--- src/rtl/ifu_fetch_pkg.sv ---
// Shared definitions for the instruction fetch stage.
// Reset vector, fetch FSM encoding and the canonical NOP.
package ifu_fetch_pkg;

    localparam logic [31:0] RESET_PC_DEF = 32'h8000_0000;
    localparam logic [31:0] INST_NOP     = 32'h0000_0013;

    typedef enum logic [1:0] {
        FS_REQ  = 2'd0,
        FS_WAIT = 2'd1,
        FS_KILL = 2'd2
    } fetch_state_t;

    function automatic logic [31:0] word_align(input logic [31:0] a);
        return {a[31:2], 2'b00};
    endfunction

endpackage

--- src/rtl/ifu_inst_fifo.sv ---
// Instruction buffer between fetch and decode.
// Head entry is held in a register so decode sees flop outputs.
module ifu_inst_fifo #(
    parameter int DEPTH = 2,
    parameter int WIDTH = 64
) (
    input  logic             clk,
    input  logic             rst_n,
    input  logic             flush,
    input  logic             push,
    input  logic [WIDTH-1:0] push_data,
    input  logic             pop,
    output logic [$clog2(DEPTH):0] count,
    output logic             head_valid,
    output logic [WIDTH-1:0] head_data
);

    localparam int AW = $clog2(DEPTH);
    localparam int CW = AW + 1;
    localparam logic [AW:0] DEPTH_C = CW'(DEPTH);

    logic [WIDTH-1:0] mem [DEPTH];
    logic [AW-1:0]    rd_ptr;
    logic [AW-1:0]    wr_ptr;
    logic [AW-1:0]    rd_nxt;
    logic [AW:0]      cnt_nxt;
    logic [WIDTH-1:0] head_nxt;
    logic             push_ok;
    logic             pop_ok;

    assign pop_ok  = pop & (count != '0);
    assign push_ok = push & ((count < DEPTH_C) | pop_ok);
    assign rd_nxt  = rd_ptr + AW'(pop_ok);
    assign cnt_nxt = count + CW'(push_ok) - CW'(pop_ok);

    // A push into a slot that becomes the head bypasses the array.
    always_comb begin
        head_nxt = mem[rd_nxt];
        if (push_ok && (wr_ptr == rd_nxt)) begin
            head_nxt = push_data;
        end
    end

    always_ff @(posedge clk) begin
        if (push_ok && !flush) begin
            mem[wr_ptr] <= push_data;
        end
    end

    always_ff @(posedge clk or negedge rst_n) begin
        if (!rst_n) begin
            rd_ptr     <= '0;
            wr_ptr     <= '0;
            count      <= '0;
            head_valid <= 1'b0;
            head_data  <= '0;
        end else if (flush) begin
            rd_ptr     <= '0;
            wr_ptr     <= '0;
            count      <= '0;
            head_valid <= 1'b0;
        end else begin
            rd_ptr     <= rd_nxt;
            wr_ptr     <= wr_ptr + AW'(push_ok);
            count      <= cnt_nxt;
            head_valid <= (cnt_nxt != '0);
            if (cnt_nxt != '0) begin
                head_data <= head_nxt;
            end
        end
    end

endmodule

--- src/rtl/ifu_fetch.sv ---
// Sequential fetch with one outstanding imem request.
// Redirects flush the buffer and kill any in-flight response.
module ifu_fetch
    import ifu_fetch_pkg::*;
#(
    parameter logic [31:0] RESET_PC  = RESET_PC_DEF,
    parameter int          BUF_DEPTH = 2
) (
    input  logic        clk,
    input  logic        rst_n,
    output logic        imem_req_valid,
    input  logic        imem_req_ready,
    output logic [31:0] imem_req_addr,
    input  logic        imem_resp_valid,
    input  logic [31:0] imem_resp_data,
    input  logic        redirect_valid,
    input  logic [31:0] redirect_pc,
    output logic        inst_valid,
    input  logic        inst_ready,
    output logic [31:0] inst,
    output logic [31:0] inst_pc
);

    localparam int AW = $clog2(BUF_DEPTH);
    localparam int CW = AW + 1;
    localparam logic [AW:0] DEPTH_C = CW'(BUF_DEPTH);

    fetch_state_t state;
    logic [31:0]  fetch_pc;
    logic [31:0]  req_pc;
    logic         req_valid_q;
    logic         hs;
    logic         push;
    logic         pop;
    logic         room;
    logic [AW:0]  count;
    logic [AW:0]  cnt_nxt;
    logic [63:0]  head;

    assign imem_req_valid = req_valid_q;
    assign imem_req_addr  = fetch_pc;
    assign hs   = req_valid_q & imem_req_ready;
    assign push = (state == FS_WAIT) & imem_resp_valid
                & ~redirect_valid;
    assign pop  = inst_valid & inst_ready;

    always_comb begin
        cnt_nxt = '0;
        if (!redirect_valid) begin
            cnt_nxt = count + CW'(push) - CW'(pop);
        end
    end

    // Full buffer only stalls new requests; WAIT owns a reserved slot.
    assign room = (cnt_nxt < DEPTH_C);

    always_ff @(posedge clk or negedge rst_n) begin
        if (!rst_n) begin
            state       <= FS_REQ;
            fetch_pc    <= RESET_PC;
            req_pc      <= '0;
            req_valid_q <= 1'b0;
        end else begin
            if (hs) begin
                req_pc <= fetch_pc;
            end
            if (redirect_valid) begin
                fetch_pc <= word_align(redirect_pc);
            end else if (hs) begin
                fetch_pc <= fetch_pc + 32'd4;
            end
            unique case (state)
                FS_REQ: begin
                    if (hs) begin
                        state       <= redirect_valid ? FS_KILL : FS_WAIT;
                        req_valid_q <= 1'b0;
                    end else begin
                        state       <= FS_REQ;
                        req_valid_q <= room;
                    end
                end
                FS_WAIT: begin
                    if (imem_resp_valid) begin
                        state       <= FS_REQ;
                        req_valid_q <= room;
                    end else begin
                        state       <= redirect_valid ? FS_KILL : FS_WAIT;
                        req_valid_q <= 1'b0;
                    end
                end
                FS_KILL: begin
                    if (imem_resp_valid) begin
                        state       <= FS_REQ;
                        req_valid_q <= room;
                    end else begin
                        req_valid_q <= 1'b0;
                    end
                end
                default: begin
                    state       <= FS_REQ;
                    req_valid_q <= 1'b0;
                end
            endcase
        end
    end

    ifu_inst_fifo #(
        .DEPTH (BUF_DEPTH),
        .WIDTH (64)
    ) u_fifo (
        .clk        (clk),
        .rst_n      (rst_n),
        .flush      (redirect_valid),
        .push       (push),
        .push_data  ({req_pc, imem_resp_data}),
        .pop        (pop),
        .count      (count),
        .head_valid (inst_valid),
        .head_data  (head)
    );

    assign inst_pc = head[63:32];
    assign inst    = head[31:0];

endmodule

--- config.mk ---
export PLATFORM = asap7
export DESIGN_NAME = ifu_fetch
export DESIGN_NICKNAME = d
export VERILOG_FILES = /design/src/rtl/ifu_fetch_pkg.sv /design/src/rtl/ifu_inst_fifo.sv /design/src/rtl/ifu_fetch.sv
export SDC_FILE = /design/constraint.sdc
export NUM_CORES = 1
export LEC_CHECK = 0
export ABC_CLOCK_PERIOD_IN_PS = 565
export BUFFER_PORTS_ARGS = -buffer_cell BUFx2_ASAP7_75t_R
export CORE_ASPECT_RATIO = 0.5
export CORE_UTILIZATION = 55
export CORNER = TC
export CTS_BUF_LIST = BUFx4_ASAP7_75t_R BUFx8_ASAP7_75t_R
export CTS_CLUSTER_SIZE = 14
export DETAILED_ROUTE_END_ITERATION = 8
export PLACE_DENSITY = 0.78
export SYNTH_ARGS = -nofsm -noshare
export SYNTH_HDL_FRONTEND = slang
export SYNTH_SLANG_ARGS = --single-unit
--- constraint.sdc ---
# times in ps, capacitances in fF
create_clock -name clk -period 565 [get_ports clk]
set_clock_uncertainty 5 [all_clocks]
set_input_delay 113 -clock clk [delete_from_list [all_inputs] [get_ports clk]]
set_output_delay 113 -clock clk [all_outputs]
set_load 10 [all_outputs]
==> results of run 1 <==
## cell families (layout without fill, tap and decap cells)
kind of cell,after synthesis,in the layout,share of synthesized area (%)
compound gates,373,373,24.2
xor+xnor,12,12,1.12
buf+inv,191,335,6.45
flops,254,254,49.9
other cells,2,134,0.0511
simple gates,350,350,18.3
## final cells by class
class                           instances  share of cell area, %
Clock buffer                           52                   4.04
Tie cell                              134                   3.01
Multi-Input combinational cell        735                   38.4
Tap cell                               90                   1.35
Timing Repair Buffer                  178                   6.99
Inverter                              105                   2.37
Sequential cell                       254                   43.9
## final timing paths
path	start	endpoint	slack [ps]	cells past startpoint
max	u_fifo.count[1]	u_fifo.head_data[3]	105	6
min	rst_n	imem_req_addr[15]	36	1
max reg2reg	u_fifo.count[1]	u_fifo.head_data[3]	105	6
min reg2reg	u_fifo.mem[0][39]	u_fifo.head_data[39]	59	2
max in group asynchronous	rst_n	imem_req_addr[9]	324	2
min in group clk	redirect_pc[27]	imem_req_addr[27]	43	2
## metal layers
| layer | routed length, um | GRT usage [%] |
|---|---|---|
| M6 | 0 | 0 |
| M3 | 1810 | 23.3 |
| M4 | 435 | 2.45 |
| M7 | 0 | 0 |
| M2 | 1300 | 26.7 |
| M5 | 145 | 2.53 |
## critical path: cells and delay by family, from the launching register on
| kind | cells | cell delay (ps) |
|---|---|---|
| and+or+nand+nor | 3 | 156 |
| DFF | 1 | 94 |
| AOI/OAI and AO/OA | 3 | 160 |
## where the power goes
| part | internal, mW | switching (mW) | leakage [nW] |
|---|---|---|---|
| registers | 0.850 | 0.201 | 50.6 |
| clock network | 0.261 | 0.182 | 10.4 |
| logic | 0.394 | 0.584 | 83.1 |
| total | 1.50 | 0.967 | 144 |
## state kept, by name (all words and copies together), names as in the netlist
name               count
state                  2
u_fifo.count           2
u_fifo.head_valid      1
u_fifo.head_data      62
u_fifo.mem           124
u_fifo.wr_ptr          1
imem_req_addr         30
u_fifo.rd_ptr          1
imem_req_valid         1
req_pc                30
## through the flow
step                cell area [sq um]  power, mW  utilization, %  std cells
floorplan                         177       1.87               -       1314
global placement                  187       2.02            61.8       1496
detailed placement                187       2.04            61.8       1496
CTS                               195       2.47            64.4       1548
global route                      195       2.54            64.4       1548
finish                            195       2.47            64.4       1548
## cells in the final DEF, fill, tap and decap left out, types with 18 or more instances in the layout
cell type    Yosys  routed
AND2x2          75      75
AO21x1         124     124
AO221x1         34      33
AOI21x1         64      64
BUFx2           80     160
BUFx4            0      18
BUFx8            0      35
DFFASRHQNx1    130     130
DFFHQNx1       124     124
INVx1          104     104
NAND2x1         40      40
NOR2x1         101     101
OA21x2          38      38
OAI21x1         69      69
OAI22x1         30      30
OR3x1           82      82
TIEHIx1          1     130
==> impl_metrics.env, run 1 <==
export IMPL_ir_drop_mv=3.56
export IMPL_gp_congestion=0.564
export IMPL_arrival_ps=517
export IMPL_grt_max_degree=95
export IMPL_yosysUniqueCellTypes=37
export IMPL_finalSetupTns_ps=0
export IMPL_start_util_pct=56.6
export IMPL_firstDrtPassIters=4
export IMPL_layout_drive_gt1_share_pct=26.1
export IMPL_fp_dieArea_sq_um=390
export IMPL_core_area_sq_um=302
export IMPL_syn_area_sq_um=171
export IMPL_grt_ovfl_total=0
export IMPL_cp_required_ps=622
export IMPL_post_synth_cell_area_avg_sq_um=0.145
export IMPL_cap_violations=0
export IMPL_synth_top_area_share_pct=28.8
export IMPL_cts_path_max_buffers=3
export IMPL_worstPathMaxFanout=62
export IMPL_fmax_ghz=2.17
export IMPL_p_leak_nw=144
export IMPL_cts_buffers=28
export IMPL_clk_pin_slew_ps=16
export IMPL_post_dp_hpwl_mm=2.39
export IMPL_cpPeakStageDelay_ps=94
export IMPL_yosys_most_used_dff="DFFASRHQNx1"
export IMPL_fp_dieW_um=27.0
export IMPL_crit_type="flip-flop to flip-flop"
export IMPL_timing_final_ws_setup_ps=105
export IMPL_cts_tree="done"
export IMPL_relSlewSlack_pct=7.80
export IMPL_synthCells=1182
export IMPL_hold_slack_ps=36.0
export IMPL_rsz0062_at_grt="false"
export IMPL_fillers=1483
export IMPL_yosysWarnings=1
export IMPL_layout_worst_path_cycle_share_pct=81.4
export IMPL_slowest_stage="DFFASRHQNx1"
export IMPL_regArea_sq_um=85.4
export IMPL_track_usage_pct=11.3
export IMPL_ant_nets=0
export IMPL_ctsHoldBuffers=0
export IMPL_initialDrtViolationCount=333
export IMPL_routed_via_density=7.77
export IMPL_cts_setup_buffers=0
export IMPL_routedWlPerCell_um=2.38
export IMPL_yosys_cell_count_top_type="DFFASRHQNx1"
export IMPL_period_needed_ps=460
export IMPL_min_path_type="primary input to async pin"
export IMPL_cts_resized=0
export IMPL_clock_root_buffer="BUFx8"
export IMPL_drv_slew=0
export IMPL_seq_area_frac_synth_pct=49.9
export IMPL_p_per_area_nw_per_um2=12700
export IMPL_synth_area_top_cells="DFFASRHQNx1 29%, DFFHQNx1 21%, AO21x1 6.3%, NOR2x1 5.2%, OAI21x1 4.7%"
export IMPL_insertion_delay_ps=83
export IMPL_hold_viol=0
export IMPL_htree_levels=1
export IMPL_drc=0
export IMPL_synthTopCellsByCount="130 x DFFASRHQNx1, 124 x AO21x1, 124 x DFFHQNx1"
export IMPL_diodes=0
export IMPL_cp_start_kind="flip-flop"
export IMPL_grt_pass1_vias=11400
export IMPL_nNetsFinal=1506
export IMPL_setup_viol_count_final=0
export IMPL_num_vias=12000
export IMPL_die_h_um=14.5
export IMPL_synth_top_area_cell="DFFASRHQNx1"
export IMPL_row_count=45
export IMPL_synth_seq_cells=254
export IMPL_routed_wl_mm=3.69
export IMPL_worst_pin_slew_ps=295
export IMPL_io_pins=168
export IMPL_multiInputGateArea_sq_um=74.8
export IMPL_crit_chain="AND2x2 > OA31x2 > OR5x1 > OA21x2 > AND2x4 > AO221x1"
export IMPL_portBuffers=161
export IMPL_async_reset_ff_share_pct=51.2
export IMPL_status="complete, no violations"
export IMPL_grt_first_pass_wirelength_mm=5.81
export IMPL_end_kind="flip-flop"
export IMPL_cts_sinks=254
export IMPL_synthToLayoutAreaGrowth_pct=13.7
export IMPL_preCtsSetupSlack_ps=90.7
No activity file was read; power rests on OpenSTA's default activity.
==> run 2: changes to the inputs <==
--- a/config.mk
+++ b/config.mk
@@ -5,15 +5,15 @@
 export SDC_FILE = /design/constraint.sdc
 export NUM_CORES = 1
 export LEC_CHECK = 0
-export ABC_CLOCK_PERIOD_IN_PS = 565
+export ABC_CLOCK_PERIOD_IN_PS = 370
 export BUFFER_PORTS_ARGS = -buffer_cell BUFx2_ASAP7_75t_R
 export CORE_ASPECT_RATIO = 0.5
-export CORE_UTILIZATION = 55
+export CORE_UTILIZATION = 54
 export CORNER = TC
 export CTS_BUF_LIST = BUFx4_ASAP7_75t_R BUFx8_ASAP7_75t_R
 export CTS_CLUSTER_SIZE = 14
 export DETAILED_ROUTE_END_ITERATION = 8
-export PLACE_DENSITY = 0.78
+export PLACE_DENSITY = 0.8
 export SYNTH_ARGS = -nofsm -noshare
 export SYNTH_HDL_FRONTEND = slang
 export SYNTH_SLANG_ARGS = --single-unit
==> constraint.sdc (replaced) <==
# times in ps, capacitances in fF
create_clock -name clk -period 370 [get_ports clk]
set_clock_uncertainty 5 [all_clocks]
set_input_delay 74 -clock clk [delete_from_list [all_inputs] [get_ports clk]]
set_output_delay 74 -clock clk [all_outputs]
set_load 10 [all_outputs]
==> impl_metrics.env, run 2 (synthesis results as in run 1) <==
export IMPL_seq_power_share_pct=42.2
export IMPL_ir_drop_mv=4.81
export IMPL_min_path_type="primary input to flip-flop"
export IMPL_fp_dieW_um=27.2
export IMPL_fp_dieArea_sq_um=397
export IMPL_dr_wl_m4_um=418
export IMPL_regMostFlops="u_fifo.mem"
export IMPL_status="complete, no violations"
export IMPL_drv_slew=0
export IMPL_hold_depth=2
export IMPL_routed_via_density=7.60
export IMPL_fmax_ghz=2.79
export IMPL_routedWlPerCell_um=2.31
export IMPL_die_h_um=14.6
export IMPL_hold_slack_ps=4.81
export IMPL_regArea_sq_um=85.4
export IMPL_combPwrFrac_pct=40.1
export IMPL_cts_buffers=27
export IMPL_routed_wl_mm=3.69
export IMPL_track_usage_pct=11.1
export IMPL_core_area_sq_um=312
export IMPL_period_needed_ps=358
export IMPL_cts_path_max_buffers=3
export IMPL_swShare_pct=39.1
export IMPL_gp_congestion=0.561
export IMPL_largest_reg_flops=124
export IMPL_arrival_ps=431
export IMPL_cp_required_ps=442
export IMPL_cap_violations=0
export IMPL_cp_depth=6
export IMPL_setup_viol_count_final=0
export IMPL_post_dp_hpwl_mm=2.52
export IMPL_worst_pin_slew_ps=131
export IMPL_cts_sinks=254
export IMPL_initialDrtViolationCount=356
export IMPL_final_common_cell="BUFx2"
export IMPL_clock_root_buffer="BUFx8"
export IMPL_layout_drive_gt1_share_pct=27.3
export IMPL_rsz0062_at_grt="false"
export IMPL_ant_nets=0
export IMPL_row_count=46
export IMPL_drc=0
export IMPL_grt_ovfl_total=0
export IMPL_worst_path_buf_inv=0
export IMPL_crit_chain="OR4x1 > OR5x1 > OR5x1 > OR3x1 > AND3x1 > AO21x2"
export IMPL_slowest_stage="OR5x1"
export IMPL_cellInternalPower_mw=2.31
export IMPL_clk_pin_slew_ps=16
export IMPL_switching_power_mw=1.48
export IMPL_layout_worst_path_cycle_share_pct=96.8
export IMPL_start_util_pct=54.9
export IMPL_p_per_area_nw_per_um2=19100
export IMPL_cts_tree="done"
export IMPL_fillers=1514
export IMPL_hold_viol=0
export IMPL_multiInputGateArea_sq_um=74.8
export IMPL_nNetsFinal=1531
export IMPL_grt_first_pass_wirelength_mm=5.77
export IMPL_wirelength_m2_mm=1.27
export IMPL_reg2reg_depth=6
export IMPL_p_leak_nw=152
export IMPL_crit_top_cell="OR5x1"
export IMPL_portBuffers=161
export IMPL_firstDrtPassIters=5
export IMPL_grt_pass1_vias=11500
export IMPL_insertion_delay_ps=83
export IMPL_cts_setup_buffers=0
export IMPL_io_pins=168
export IMPL_place_area_sq_um=191
export IMPL_synthToLayoutAreaGrowth_pct=16.1
export IMPL_cp_top_family="simple AND/OR/NAND/NOR gates"
export IMPL_diodes=0
export IMPL_top_regs="u_fifo.mem x124, u_fifo.head_data x62"
export IMPL_grt_max_degree=53
export IMPL_num_vias=12100
export IMPL_wl_m3_mm=1.82
export IMPL_finalSetupTns_ps=0
export IMPL_stdcell_area_sq_um=199
export IMPL_crit_type="flip-flop to flip-flop"
export IMPL_final_cell_mix="161 x BUFx2, 130 x DFFASRHQNx1, 130 x TIEHIx1, 124 x AO21x1, 124 x DFFHQNx1"
export IMPL_htree_levels=1
export IMPL_total_power_mw=3.79
export IMPL_relSlewSlack_pct=59.2
export IMPL_end_kind="flip-flop"
export IMPL_cpPeakStageDelay_ps=78
export IMPL_p_clk_share_pct=17.7
export IMPL_worstPathMaxFanout=10
export IMPL_cp_start_kind="flip-flop"
-- run 2: power groups by stage --
stage	clock (mW)	sequential, mW	combinational (mW)
floorplan	0	1.58	1.27
global placement	0	1.61	1.50
detailed placement	0	1.62	1.52
CTS	0.672	1.60	1.52
global route	0.699	1.62	1.58
finish	0.671	1.60	1.52
-- run 2: cell type report --
cell class / count / area share [%]
Multi-Input combinational cell: 735 / 37.6
Clock buffer: 48 / 3.86
Sequential cell: 254 / 43.0
Tie cell: 134 / 2.95
Clock inverter: 1 / 0.0293
Timing Repair Buffer: 204 / 8.59
Tap cell: 116 / 1.70
Inverter: 105 / 2.32
-- run 2: routing by layer --
metal	track usage (%)	vias to the layer above	part of all wire (%)
M6	0	0	0
M2	25.0	6605	34
M7	0	-	0
M5	3.05	0	4.9
M3	23.2	909	49
M1	-	4437	-
M4	2.75	191	11
-- run 2: worst reg2reg max path: cells and delay by family, from the launching register on --
| family | cells | stage delay [ps] |
|---|---|---|
| AOI/OAI and AO/OA | 1 | 25 |
| and+or+nand+nor | 5 | 257 |
| DFF | 1 | 66 |
-- run 2: per-stage QoR --
step,utilization (%),setup slack (ps),cells
finish,63.8,11.8,1597
global route,63.8,2.85,1597
CTS,63.8,11.3,1597
detailed placement,61.3,2.75,1547
global placement,61.3,6.25,1547
floorplan,-,32.3,1314
-- run 2: repair_timing --
| action | in CTS | in global routing |
|---|---|---|
| hold endpoints to repair | 6 | 0 |
| hold buffers | 1 | 0 |
| resized for setup | 0 | 0 |
-- run 2: final timing paths --
| kind | start | end | slack [ps] |
|---|---|---|---|
| worst max-delay path | imem_req_addr[6] | imem_req_addr[31] | 12 |
| worst min-delay path | redirect_pc[20] | imem_req_addr[20] | 5 |
| worst max register to register | imem_req_addr[6] | imem_req_addr[31] | 12 |
| worst min register to register | u_fifo.mem[1][53] | u_fifo.mem[1][53] | 60 |
| max in group asynchronous | rst_n | u_fifo.head_data[14] | 246 |
| min in group asynchronous | rst_n | imem_req_addr[18] | 12 |
==> run 3: changes to the inputs <==
--- a/config.mk
+++ b/config.mk
@@ -5,15 +5,15 @@
 export SDC_FILE = /design/constraint.sdc
 export NUM_CORES = 1
 export LEC_CHECK = 0
-export ABC_CLOCK_PERIOD_IN_PS = 370
+export ABC_CLOCK_PERIOD_IN_PS = 430
 export BUFFER_PORTS_ARGS = -buffer_cell BUFx2_ASAP7_75t_R
 export CORE_ASPECT_RATIO = 0.5
-export CORE_UTILIZATION = 54
+export CORE_UTILIZATION = 55
 export CORNER = TC
 export CTS_BUF_LIST = BUFx4_ASAP7_75t_R BUFx8_ASAP7_75t_R
 export CTS_CLUSTER_SIZE = 14
 export DETAILED_ROUTE_END_ITERATION = 8
-export PLACE_DENSITY = 0.8
+export PLACE_DENSITY = 0.78
 export SYNTH_ARGS = -nofsm -noshare
 export SYNTH_HDL_FRONTEND = slang
 export SYNTH_SLANG_ARGS = --single-unit
==> constraint.sdc (replaced) <==
# times in ps, capacitances in fF
create_clock -name clk -period 430 [get_ports clk]
set_clock_uncertainty 5 [all_clocks]
set_input_delay 86 -clock clk [delete_from_list [all_inputs] [get_ports clk]]
set_output_delay 86 -clock clk [all_outputs]
set_load 10 [all_outputs]
==> impl_metrics.env, run 3 (synthesis results as in run 1) <==
export IMPL_htree_levels=1
export IMPL_period_needed_ps=381
export IMPL_cp_start_kind="flip-flop"
export IMPL_cp_startpoint="u_fifo.count[1]"
export IMPL_total_power_mw=3.25
export IMPL_fillers=1540
export IMPL_clk_pin_slew_ps=17
export IMPL_min_to="imem_req_addr[27]"
export IMPL_final_cell_mix="160 x BUFx2, 130 x DFFASRHQNx1, 130 x TIEHIx1, 124 x AO21x1, 124 x DFFHQNx1"
export IMPL_post_dp_hpwl_mm=2.42
export IMPL_ctsHoldBuffers=0
export IMPL_ant_nets=0
export IMPL_crit_chain="AND2x2 > OA31x2 > OR5x1 > OA21x2 > BUFx3 > OAI22x1 > AO21x1"
export IMPL_grt_max_degree=68
export IMPL_fp_dieW_um=27.0
export IMPL_synthToLayoutAreaGrowth_pct=14.2
export IMPL_slowest_stage="DFFASRHQNx1"
export IMPL_grt_first_pass_wirelength_mm=5.80
export IMPL_die_h_um=14.5
export IMPL_worst_pin_slew_ps=193
export IMPL_r2r_end="u_fifo.head_data[54]"
export IMPL_cts_buffers=27
export IMPL_cts_sinks=254
export IMPL_clock_root_buffer="BUFx8"
export IMPL_r2r_start="u_fifo.count[1]"
export IMPL_rsz0062_at_grt="false"
export IMPL_num_vias=12000
export IMPL_nNetsFinal=1512
export IMPL_cts_setup_buffers=0
export IMPL_routed_wl_mm=3.68
export IMPL_cts_path_max_buffers=3
export IMPL_insertion_delay_ps=84
export IMPL_grt_ovfl_total=0
export IMPL_firstDrtPassIters=4
export IMPL_top_regs="u_fifo.mem x124, u_fifo.head_data x62"
export IMPL_hold_depth=2
export IMPL_hold_slack_ps=15.9
export IMPL_drc=0
export IMPL_arrival_ps=441
export IMPL_core_area_sq_um=302
export IMPL_routedWlPerCell_um=2.37
export IMPL_hold_path_startpoint="redirect_pc[27]"
export IMPL_diodes=0
export IMPL_cpPeakStageDelay_ps=95
export IMPL_multiInputGateArea_sq_um=74.8
export IMPL_cts_tree="done"
export IMPL_cts_resized=0
export IMPL_rrSetupSlack_ps=49
export IMPL_gp_congestion=0.569
export IMPL_worstPathMaxFanout=30
export IMPL_portBuffers=161
export IMPL_final_common_cell="BUFx2"
export IMPL_end_kind="flip-flop"
export IMPL_row_count=45
export IMPL_initialDrtViolationCount=407
export IMPL_regMostFlops="u_fifo.mem"
export IMPL_fp_dieArea_sq_um=390
export IMPL_min_path_type="primary input to flip-flop"
export IMPL_status="complete, no violations"
export IMPL_worst_path_buf_inv=1
export IMPL_crit_type="flip-flop to flip-flop"
export IMPL_largest_reg_flops=124
export IMPL_finalSetupTns_ps=0
export IMPL_fmax_ghz=2.62
export IMPL_track_usage_pct=11.3
export IMPL_grt_pass1_vias=11400
export IMPL_setup_viol_count_final=0
export IMPL_routed_via_density=7.71
export IMPL_cp_top_family="compound AO/OA/AOI/OAI gates"
export IMPL_ir_drop_mv=4.05
export IMPL_layout_drive_gt1_share_pct=26.4
export IMPL_p_leak_nw=146
export IMPL_cp_required_ps=490
export IMPL_layout_worst_path_cycle_share_pct=88.6
export IMPL_hold_viol=0
export IMPL_regArea_sq_um=85.4
export IMPL_p_per_area_nw_per_um2=16600
export IMPL_start_util_pct=56.6
export IMPL_io_pins=168
export IMPL_reg2reg_depth=7
export IMPL_relSlewSlack_pct=39.8
export IMPL_cap_violations=0
export IMPL_drv_slew=0
-- run 3: cell count changes in the layout (fill, tap and decap cells not counted) --
cell    before  now
BUFx10       1    2
BUFx2      161  160
BUFx24       2    0
BUFx3       26   14
BUFx6f      13    8
INVx3        0    1
-- run 3: area by class of cell --
type,count,area share [%]
clock buffer,48,3.92
clock inverter,2,0.0671
inverter,105,2.35
multi-input combinational,735,38.2
sequential,254,43.7
tap,90,1.34
tie,134,3.00
timing repair buffer,185,7.44
-- run 3: worst reg2reg max path: stages (launching register included) --
cell	delay [ps]
DFFASRHQNx1	95
AND2x2	40
OA31x2	28
OR5x1	55
OA21x2	25
BUFx3	57
OAI22x1	37
AO21x1	21
-- run 3: power breakdown --
group          switching [mW]  internal, mW
clock                   0.243         0.339
combinational           0.771         0.522
sequential              0.262          1.12
total                    1.28          1.98
-- run 3: worst max-delay path by stage --
stage                                 endpoint  depth (start not counted)
final                     u_fifo.head_data[54]                          7
after global routing      u_fifo.head_data[57]                          7
after CTS                 u_fifo.head_data[53]                          7
after detailed placement  u_fifo.head_data[56]                          8
after global placement    u_fifo.head_data[55]                          8
after floorplan           u_fifo.head_data[17]                          8
-- run 3: stage by stage --
stage	util, %	worst slack (ps)	instance area (sq um)	instances
2_1_floorplan	-	92.3	177	1314
3_3_place_gp	62.1	34.7	188	1503
3_5_place_dp	62.1	28.9	188	1503
4_1_cts	64.7	54.0	196	1553
5_1_grt	64.7	38.2	196	1553
6_report	64.7	48.9	196	1553
-- run 3: layer usage --
| metal | vias to the layer above | wire (um) | global-route usage [%] |
|---|---|---|---|
| M1 | 4400 | - | - |
| M2 | 6592 | 1310 | 26.4 |
| M3 | 803 | 1830 | 23.4 |
| M4 | 171 | 377 | 2.45 |
| M5 | 2 | 156 | 2.85 |
| M6 | 0 | 0 | 0 |
| M7 | - | 0 | 0 |
